**config.mk**
```make
export PLATFORM = asap7
export DESIGN_NAME = imm_field_encoder
export DESIGN_NICKNAME = d
export VERILOG_FILES = /design/src/rtl/imm_field_encoder_pkg.sv /design/src/rtl/imm_field_encoder_range_check.sv /design/src/rtl/imm_field_encoder.sv
export SDC_FILE = /design/constraint.sdc
export NUM_CORES = 1
export LEC_CHECK = 0
export BUFFER_PORTS_ARGS = -buffer_cell BUFx2_ASAP7_75t_R
export CAP_MARGIN = 15
export CORE_MARGIN = 0.75
export CORE_UTILIZATION = 57
export CORNER = BC
export DETAILED_ROUTE_END_ITERATION = 6
export PLACE_DENSITY = 0.82
export SLEW_MARGIN = 20
export SYNTH_ARGS = -nofsm -noshare
export SYNTH_HDL_FRONTEND = slang
export SYNTH_SLANG_ARGS = --single-unit
```
**constraint.sdc**
```tcl
# times in ps, capacitances in fF
create_clock -name clk -period 321 [get_ports clk]
set_clock_uncertainty 5 [all_clocks]
set_input_delay 64.2 -clock clk [delete_from_list [all_inputs] [get_ports clk]]
set_output_delay 64.2 -clock clk [all_outputs]
set_load 0.5 [all_outputs]
```
**src/rtl/imm_field_encoder_pkg.sv**
```systemverilog
// Shared definitions for the immediate field encoder: format codes, select
// encodings and the signed range limits each format must respect.
package imm_field_encoder_pkg;

    typedef enum logic [2:0] {
        FMT_I     = 3'd0,
        FMT_SHAMT = 3'd1,
        FMT_S     = 3'd2,
        FMT_B     = 3'd3,
        FMT_J     = 3'd4,
        FMT_U     = 3'd5
    } fmt_e;

    // Selects are ordered {type3, type2, type} to match the decode side.
    localparam logic [2:0] SEL_IS    = 3'b000;
    localparam logic [2:0] SEL_SHAMT = 3'b001;
    localparam logic [2:0] SEL_B     = 3'b010;
    localparam logic [2:0] SEL_J     = 3'b011;
    localparam logic [2:0] SEL_U     = 3'b100;

    localparam int IS_MIN    = -2048;
    localparam int IS_MAX    = 2047;
    localparam int SHAMT_MIN = 0;
    localparam int SHAMT_MAX = 31;
    localparam int B_MIN     = -4096;
    localparam int B_MAX     = 4094;
    localparam int J_MIN     = -1048576;
    localparam int J_MAX     = 1048574;

    function automatic logic in_range(logic signed [31:0] v, int lo, int hi);
        return (v >= lo) && (v <= hi);
    endfunction

endpackage

```
**src/rtl/imm_field_encoder_range_check.sv**
```systemverilog
// Combinational legality check of an immediate against its format's signed
// range and alignment rules; unknown formats are always illegal.
module imm_range_check
    import imm_field_encoder_pkg::*;
(
    input  logic [2:0]  fmt,
    input  logic [31:0] imm,
    output logic        err
);

    logic signed [31:0] simm;
    fmt_e               fmt_code;

    assign simm     = $signed(imm);
    assign fmt_code = fmt_e'(fmt);

    always_comb begin
        err = 1'b1;
        case (fmt_code)
            FMT_I, FMT_S: err = !in_range(simm, IS_MIN, IS_MAX);
            FMT_SHAMT:    err = !in_range(simm, SHAMT_MIN, SHAMT_MAX);
            FMT_B:        err = !in_range(simm, B_MIN, B_MAX) || imm[0];
            FMT_J:        err = !in_range(simm, J_MIN, J_MAX) || imm[0];
            FMT_U:        err = (imm[11:0] != 12'd0);
            default:      err = 1'b1;
        endcase
    end

endmodule

```
**src/rtl/imm_field_encoder.sv**
```systemverilog
// Two-stage valid/ready encoder: S1 registers the checked immediate, S2 holds
// the packed field and selects. Also keeps transfer and error statistics.
module imm_field_encoder
    import imm_field_encoder_pkg::*;
#(
    parameter int CNT_W = 16,
    parameter int ERR_W = 8
) (
    input  logic              clk,
    input  logic              reset,
    input  logic              in_valid,
    output logic              in_ready,
    input  logic [2:0]        in_fmt,
    input  logic [31:0]       in_imm,
    output logic              out_valid,
    input  logic              out_ready,
    output logic [19:0]       out_field,
    output logic              out_type,
    output logic              out_type2,
    output logic              out_type3,
    output logic              out_err,
    output logic              err_sticky,
    input  logic              clr_stats,
    output logic [CNT_W-1:0]  enc_count,
    output logic [ERR_W-1:0]  err_count
);

    logic        ready_en;
    logic        s1_v;
    logic [2:0]  s1_fmt;
    logic [31:0] s1_imm;
    logic        s1_err;
    logic        s2_v;
    logic [2:0]  out_sel;
    logic        chk_err;
    logic        s2_adv;
    logic [19:0] pk_field;
    logic [2:0]  pk_sel;

    imm_range_check u_range_check (
        .fmt (in_fmt),
        .imm (in_imm),
        .err (chk_err)
    );

    // ready_en keeps in_ready low until the first clock after reset releases.
    assign s2_adv    = !s2_v || out_ready;
    assign in_ready  = ready_en && (!s1_v || s2_adv);
    assign out_valid = s2_v;
    assign out_type  = out_sel[0];
    assign out_type2 = out_sel[1];
    assign out_type3 = out_sel[2];

    always_comb begin
        pk_field = '0;
        pk_sel   = SEL_IS;
        if (!s1_err) begin
            case (fmt_e'(s1_fmt))
                FMT_I, FMT_S: begin pk_field[11:0] = s1_imm[11:0]; pk_sel = SEL_IS;    end
                FMT_SHAMT:    begin pk_field[4:0]  = s1_imm[4:0];  pk_sel = SEL_SHAMT; end
                FMT_B:        begin pk_field[11:0] = s1_imm[12:1]; pk_sel = SEL_B;     end
                FMT_J:        begin pk_field       = s1_imm[20:1]; pk_sel = SEL_J;     end
                FMT_U:        begin pk_field       = s1_imm[31:12]; pk_sel = SEL_U;    end
                default:      begin pk_field       = '0;           pk_sel = SEL_IS;    end
            endcase
        end
    end

    always_ff @(posedge clk or posedge reset) begin
        if (reset) begin
            ready_en   <= 1'b0;
            s1_v       <= 1'b0;
            s1_fmt     <= '0;
            s1_imm     <= '0;
            s1_err     <= 1'b0;
            s2_v       <= 1'b0;
            out_field  <= '0;
            out_sel    <= '0;
            out_err    <= 1'b0;
            err_sticky <= 1'b0;
            enc_count  <= '0;
            err_count  <= '0;
        end else begin
            ready_en <= 1'b1;

            // S2 only reloads when empty or draining, so a stalled result stays put.
            if (s2_adv) begin
                s2_v <= s1_v;
                if (s1_v) begin
                    out_field <= pk_field;
                    out_sel   <= pk_sel;
                    out_err   <= s1_err;
                end
            end

            if (in_ready) begin
                s1_v <= in_valid;
                if (in_valid) begin
                    s1_fmt <= in_fmt;
                    s1_imm <= in_imm;
                    s1_err <= chk_err;
                end
            end

            if (clr_stats) begin
                enc_count  <= '0;
                err_count  <= '0;
                err_sticky <= 1'b0;
            end else if (s2_v && out_ready) begin
                enc_count <= enc_count + CNT_W'(1);
                if (out_err) begin
                    err_sticky <= 1'b1;
                    if (err_count != {ERR_W{1'b1}})
                        err_count <= err_count + ERR_W'(1);
                end
            end
        end
    end

endmodule

```
Word level (Yosys, flattened, before mapping). Index checks and enable logic that the tools add are counted. Widths: inputs -> output; s select.

Bits of input ports: 40. Register bits: 88. Word-level logic and storage cells: 79.

Muxes and demuxes: 16. $add $sub $neg: 2. Reductions and logical operators: 30. Equal/unequal tests: 11. Magnitude comparators: 8.

Operators with widths (count): $ge 32x1->1 const B (1); $ge 32x12->1 const B (1); $ge 32x13->1 const B (1); $ge 32x21->1 const B (1); $le 32x12->1 const B (1); $le 32x13->1 const B (1); $le 32x21->1 const B (1); $le 32x6->1 const B (1); $mux 16 (2); $mux 8 (4); $pmux 7 s3 (1); $mux 20 (1); $add 16x1->16 const B (1); $pmux 8 s2 (1); $pmux 5 s3 (1); $eq 3x2->1 const B (4); $eq 3x3->1 const B (4); $pmux 3 s4 (1); $reduce_bool 12->1 (1); $add 8x1->8 const B (1); $ne 8x8->1 const B (1); $eq 3x1->1 const B (2); $logic_and 1x1->1 (6); $logic_not 1->1 (6); other kinds (10) (22).

Depth between registers and ports, before layout. Gate-level depths: netlist of the first run.

Depth after elaboration: 5. Mapped depth: 8. Mapped depth without buffers: 6.

By module. From an unflattened synthesis of the first run, not the netlist that was laid out.

Cells, all modules: 468. Area total of the unflattened synthesis: 67.710 um2.

Modules (own cells, without submodules): imm_field_encoder (cells each 428, instances 1, area an instance 63.394 um2, sequential area each 33.359 um2); imm_range_check (cells each 40, instances 1, area an instance 4.316 um2, sequential area each 0.000 um2).

Worst setup path after synthesis of the first run. Ideal clock, no wire load.

Path type: input -> register. From: in out_ready. To: reg enc_count[15]. Arrival: 228.5 ps. Path slack: 73.0 ps. Stages: 7. Setup time: 14.6 ps. Data required time: 301.4 ps. Cells stage by stage: INVx2 -> OR5x1 -> BUFx3 -> OR5x2 -> OR5x1 -> XNOR2x1 -> AND2x4.

Word-level cells in the longest chain between the ends: 2.

RTL lines: start: declaration (RTL line imm_field_encoder.sv:16) `input logic out_ready,`; $logic_and 1x1->1 (RTL line imm_field_encoder.sv:109) `end else if (s2_v && out_ready) begin`; $reduce_bool 2->1 (no source line); end signal: assignment (RTL line imm_field_encoder.sv:110) `enc_count <= enc_count + CNT_W'(1);`; end: declaration (RTL line imm_field_encoder.sv:24) `output logic [CNT_W-1:0] enc_count,`.

Every way passes these cells. A chain may end at the register's enable or synchronous reset.

Final worst setup path of the first run.
From: reg s2_v (netlist: out_valid). To: reg enc_count[15].

Word-level cells in the longest chain between the ends: 2.

RTL lines: start: declaration (RTL line imm_field_encoder.sv:33) `logic s2_v;`; start signal: assignment (RTL line imm_field_encoder.sv:88) `s2_v <= s1_v;`; $logic_and 1x1->1 (RTL line imm_field_encoder.sv:109); $reduce_bool 2->1 (no source line).

Every way passes these cells.

==> results of run 1 <==
## routing by layer
layer | vias to the layer above | global-route usage (%) | routed length (um)
M2 | 2518 | 23.8 | 447
M5 | 0 | 3.66 | 41
M6 | 0 | 0 | 0
M3 | 308 | 21.5 | 629
M4 | 51 | 2.35 | 111
M7 | - | 0 | 0
M1 | 1725 | - | -
## cells by family after synthesis
logic type             count (synthesis)  synth area share, %
flip-flops                            88                 51.1
XOR/XNOR                              10                 2.50
AO/OA/AOI/OAI                        117                 21.2
AND/OR/NAND/NOR                      129                 18.3
other                                  1               0.0671
buffers and inverters                 86                 6.77
## critical path: cells and delay by family (launching register included)
family / cells / cell delay, ps
DFF: 1 / 54
xor gates and xnor gates: 1 / 12
and+or+nand+nor: 4 / 160
## stage by stage
step | hold WS, ps | cells | util (%)
after CTS | 21.9 | 686 | 70.6
after detailed placement | 33.6 | 670 | 68.6
final | 18.3 | 686 | 70.6
after global placement | 33.1 | 670 | 68.6
after global routing | 20.0 | 686 | 70.6
after floorplan | 31.9 | 519 | -
## how the worst max path moves through the flow
stage,start,to,slack [ps]
after floorplan,out_ready,enc_count[15]$_DFFE_PP0P_,73
after global placement,out_ready,enc_count[15]$_DFFE_PP0P_,47
after detailed placement,out_ready,enc_count[15]$_DFFE_PP0P_,45
after CTS,out_valid$_DFFE_PP0P_,in_ready,76
after global routing,out_valid$_DFFE_PP0P_,in_ready,69
final,out_valid$_DFFE_PP0P_,enc_count[15]$_DFFE_PP0P_,76
## report_power, final
group / leakage (nW) / switching [mW] / internal (mW)
Sequential: 9.77 / 0.0451 / 0.363
Combinational: 25.4 / 0.111 / 0.110
Clock: 1.87 / 0.132 / 0.175
## cells in the final DEF, fill, tap and decap left out, drive strengths merged, types with 2 or more instances in the layout
cell type	netlist	final
BUF	21	110
TIEHI	1	89
DFFASRHQN	88	88
INV	65	65
NAND2	40	40
OA21	40	40
AO21	20	20
OR3	20	20
OA22	19	19
OAI22	19	19
AND3	15	15
OR4	12	12
AND2	10	10
AND4	9	9
OAI21	9	9
XNOR2	9	9
NOR2	8	8
OR2	7	7
OR5	6	6
OA211	3	3
AOI211	2	2
AOI21	2	2
## cell type report
class	instances	area [um2]
sequential	88	33.4
multi-input combinational	256	27.4
tap	78	2.27
tie	89	3.89
fill	562	33.0
inverter	65	2.87
timing repair buffer	94	7.03
clock buffer	16	2.22
## state kept, by name, indices dropped and copies added (netlist names)
| signal | cells |
|---|---|
| s1_imm | 32 |
| out_field | 20 |
| enc_count | 16 |
| err_count | 8 |
| out_sel | 3 |
| s1_fmt | 3 |
| err_sticky | 1 |
| out_err | 1 |
| out_valid | 1 |
| ready_en | 1 |
| s1_err | 1 |
| s1_v | 1 |
==> metrics, run 1 <==
largest net degree at the start of global routing=89; FF-to-FF path depth=5; count leader, synth=DFFASRHQNx1; die height=12.2 um; Nets=643; DRC viols=0; number of synthesized register bits=88; CTS resizes=0; placement-stage cell area=76.9 um2; min cycle time layout=245 ps; Max Fclk=4080 MHz; # hold bufs at CTS=0; crit path DAT=275 ps; core footprint=112 um2; R2R setup slack=76 ps; GRT Util Overall=10.4%; final worst slack=75.9 ps; Slew @ Worst Pin=267 ps; share of cells above drive strength 1=33.2%; CP dominant cell by count=OR5x1; vias in the first global route=4,332; DR WL/cell=1.79 um; Congestion Overflow GR=0; Tcrit/Tclk final=76.4%; Setup violations, final=0; CP required=351 ps; Post-synth top cells=DFFASRHQNx1, INVx1, NAND2x1, OA21x2, AO21x1; Die Width=12.2 um; Syn Area/Cell=0.151 um2; total wire length=1230 um; max incr delay on CP=54 ps; Slew HR=16.7%; max_cap viols=0; cells after synthesis=431; Starting Density=58.2%; antenna viol nets, final=0; DR pass1 iterations=3; detailed-placement wirelength estimate=934 um; synth unique cells=34; pre-CTS setup slack=44.9 ps; Clock Path Buffers=2; predominant post-synthesis flop cell=DFFASRHQNx1; Worst R2R Start=out_valid$_DFFE_PP0P_; clk sinks=88; PD cells=11,800 nW/um2; post-layout instance area=79.1 um2; Syn. warnings=1; reg2reg end=enc_count[15]$_DFFE_PP0P_; Antenna Cells=0; Startpoint Class=register; Hold Crit Class=input pin to asynchronous set/reset pin; Syn Std Cell Area=65.2 um2; setup TNS=0 ps; CP endpoint kind=register; synth top area cells=DFFASRHQNx1, OA21x2, NAND2x1, INVx1, OA22x2; crit-path max FO=7; share of the synthesized area in the top cell type=51.1%; register area share after synthesis=51.1%; first-pass GRT wire length=2030 um; initial drt markers=178; later-pin clock latency in the skew report=47 ps; async set or reset register ratio after synthesis=100%; slowest CP cell=DFFASRHQNx1; Hold Fails Final Rpt=0; post-synth top area cell=DFFASRHQNx1; Peak supply drop=5510 uV; IO buf count=90; # H-tree levels=3; Root Buffer=BUFx4; via count=4,602; Final Max Tran Viols=0; setup repair bufs after CTS=0; P&R area growth vs syn=21.2%; RSZ-0062 raised after global routing=false; Placer Congestion=0.555; Worst-path clk slew=19 ps; critical setup path kind=register to register; leak pwr=37.0 nW; num ports=91; total power=0.937 mW; CTS Buf Count=9; Avg Vias per Cell=6.71; row cnt=39; run status=finished, final reports clean; CTS tree=built; total die area=149 um2; Cell Chain, Critical Path=OR5x1 > OR5x2 > OR5x1 > XNOR2x1 > AND2x4
Note: power is estimated with default switching activity, not from simulation.
==> run 2, diff against run 1 <==
==> constraint.sdc (replaced) <==
# times in ps, capacitances in fF
create_clock -name clk -period 250 [get_ports clk]
set_clock_uncertainty 5 [all_clocks]
set_input_delay 50 -clock clk [delete_from_list [all_inputs] [get_ports clk]]
set_output_delay 50 -clock clk [all_outputs]
set_load 0.5 [all_outputs]
==> metrics, run 2 (synthesized netlist as in run 1, its figures left out) <==
DR WL/cell=1.80 um (+0.66%); total wire length=1260 um (+2.3%); DR WL M3=640 um (+1.7%); GRT Util Overall=10.7% (+0.22 points); min cycle time layout=229 ps; final worst slack=20.8 ps (-55.2 ps); Worst R2R Start=out_valid$_DFFE_PP0P_; # hold bufs at CTS=0 (unchanged); Clock Path Buffers=2 (unchanged); CTS Buf Count=9 (unchanged); DRC viols=0 (unchanged); Setup violations, final=0 (unchanged); wire length on M2=443 um (-0.89%); detailed-placement wirelength estimate=977 um (+4.6%); IO buf count=90 (unchanged); CP Capture Point=in_ready; pre-CTS setup slack=9.11 ps (-35.8 ps); M4 WL=130 um (+17%); total power=1.19 mW (+27%); share of cells above drive strength 1=34.4% (+1.2 points); RSZ-0062 raised after global routing=false; CTS tree=built; final core utilization=71.3% (+0.74 points); CP startpoint=out_valid$_DFFE_PP0P_; Nets=654 (+1.7%); CP required=195 ps (-156 ps); most frequent cells in the layout=BUFx2, TIEHIx1, DFFASRHQNx1; largest net degree at the start of global routing=67 (-25%); PD cells=14,800 nW/um2 (+25%); DR pass1 iterations=3 (unchanged); Largest regs=s1_imm (32), out_field (20), enc_count (16); Layout Cells excl Fill=697 (+1.6%); Placer Congestion=0.570 (+2.7%); clk sinks=88 (unchanged); FF-to-FF path depth=6 (+1); leak pwr=38.1 nW (+3.1%); Avg Vias per Cell=6.73 (+0.26%); Hold Crit Class=input pin to register; Peak supply drop=6140 uV (+11%); first-pass GRT wire length=2080 um (+2.3%); Hold Fails Final Rpt=0 (unchanged); setup repair bufs after CTS=0 (unchanged); placement-stage cell area=77.9 um2 (+1.3%); CTS resizes=0 (unchanged); total die area=149 um2 (unchanged); R2R setup slack=25 ps (-51 ps); Slew HR=66.1% (+49 points); Antenna Cells=0 (unchanged); num ports=91 (unchanged); Tcrit/Tclk final=91.7%; initial drt markers=57 (-68%); row cnt=39 (unchanged); max reg flops=32 (unchanged); Die Width=12.2 um (unchanged); Worst-path clk slew=19 ps (about the same); reg2reg end=enc_count[9]$_DFFE_PP0P_; die height=12.2 um (unchanged); max_cap viols=0 (unchanged); vias in the first global route=4,425 (+2.1%); via count=4,688 (+1.9%); Starting Density=58.2% (unchanged); setup TNS=0 ps (unchanged); crit path DAT=174 ps (-101 ps); Root Buffer=BUFx4; Congestion Overflow GR=0 (unchanged); Startpoint Class=register; run status=finished, final reports clean; core footprint=112 um2 (unchanged); placed insts=681 (+1.6%); Final Max Tran Viols=0 (unchanged); post-layout instance area=79.9 um2 (+1.1%); Max Fclk=4360 MHz; Largest Register=s1_imm; P&R area growth vs syn=22.5%; Fin Hold WS=8.46 ps (-9.80 ps); antenna viol nets, final=0 (unchanged); crit-path max FO=5 (-2); most common cell after layout, fill and taps aside=BUFx2; critical setup path kind=register to primary output; Slew @ Worst Pin=108 ps (-158 ps); # H-tree levels=3 (unchanged); later-pin clock latency in the skew report=48 ps (about the same); CP endpoint kind=primary output
-- run 2: where the power goes --
group	internal (mW)	switching, mW	leakage, nW
Combinational	0.147	0.145	26.7
Sequential	0.465	0.0576	9.77
Clock	0.191	0.181	1.69
-- run 2: layout make-up --
class / instances / area [um2]
Sequential cell: 88 / 33.4
Fill cell: 572 / 32.1
Multi-Input combinational cell: 256 / 27.4
Timing Repair Buffer: 105 / 8.05
Tie cell: 89 / 3.89
Inverter: 65 / 2.87
Tap cell: 78 / 2.27
Clock buffer: 13 / 1.79
Clock inverter: 3 / 0.233
-- run 2: critical path: stages, from the launching register on --
cell         delay [ps]
DFFASRHQNx1          54
NOR2x1               23
AND2x2               22
NOR2x1               11
BUFx2                15
-- run 2: how the worst min path moves through the flow --
stage                     cells after the start                   endpoint                       from
after floorplan                               1     out_sel[2]$_DFFE_PP0P_     out_sel[2]$_DFFE_PP0P_
after global placement                        1     out_sel[2]$_DFFE_PP0P_     out_sel[2]$_DFFE_PP0P_
after detailed placement                      1  out_field[13]$_DFFE_PP0P_  out_field[13]$_DFFE_PP0P_
after CTS                                     2   err_count[0]$_DFFE_PP0P_                  clr_stats
after global routing                          2   err_count[0]$_DFFE_PP0P_                  clr_stats
final                                         2   err_count[0]$_DFFE_PP0P_                  clr_stats
-- run 2: routing by layer --
layer | track usage, % | share of wire, % | vias to the layer above
M7 | 0 | 0 | -
M2 | 23.8 | 35 | 2562
M3 | 22.1 | 51 | 327
M6 | 0 | 0 | 0
M4 | 2.49 | 10 | 50
M5 | 4.04 | 3.5 | 0
M1 | - | - | 1749
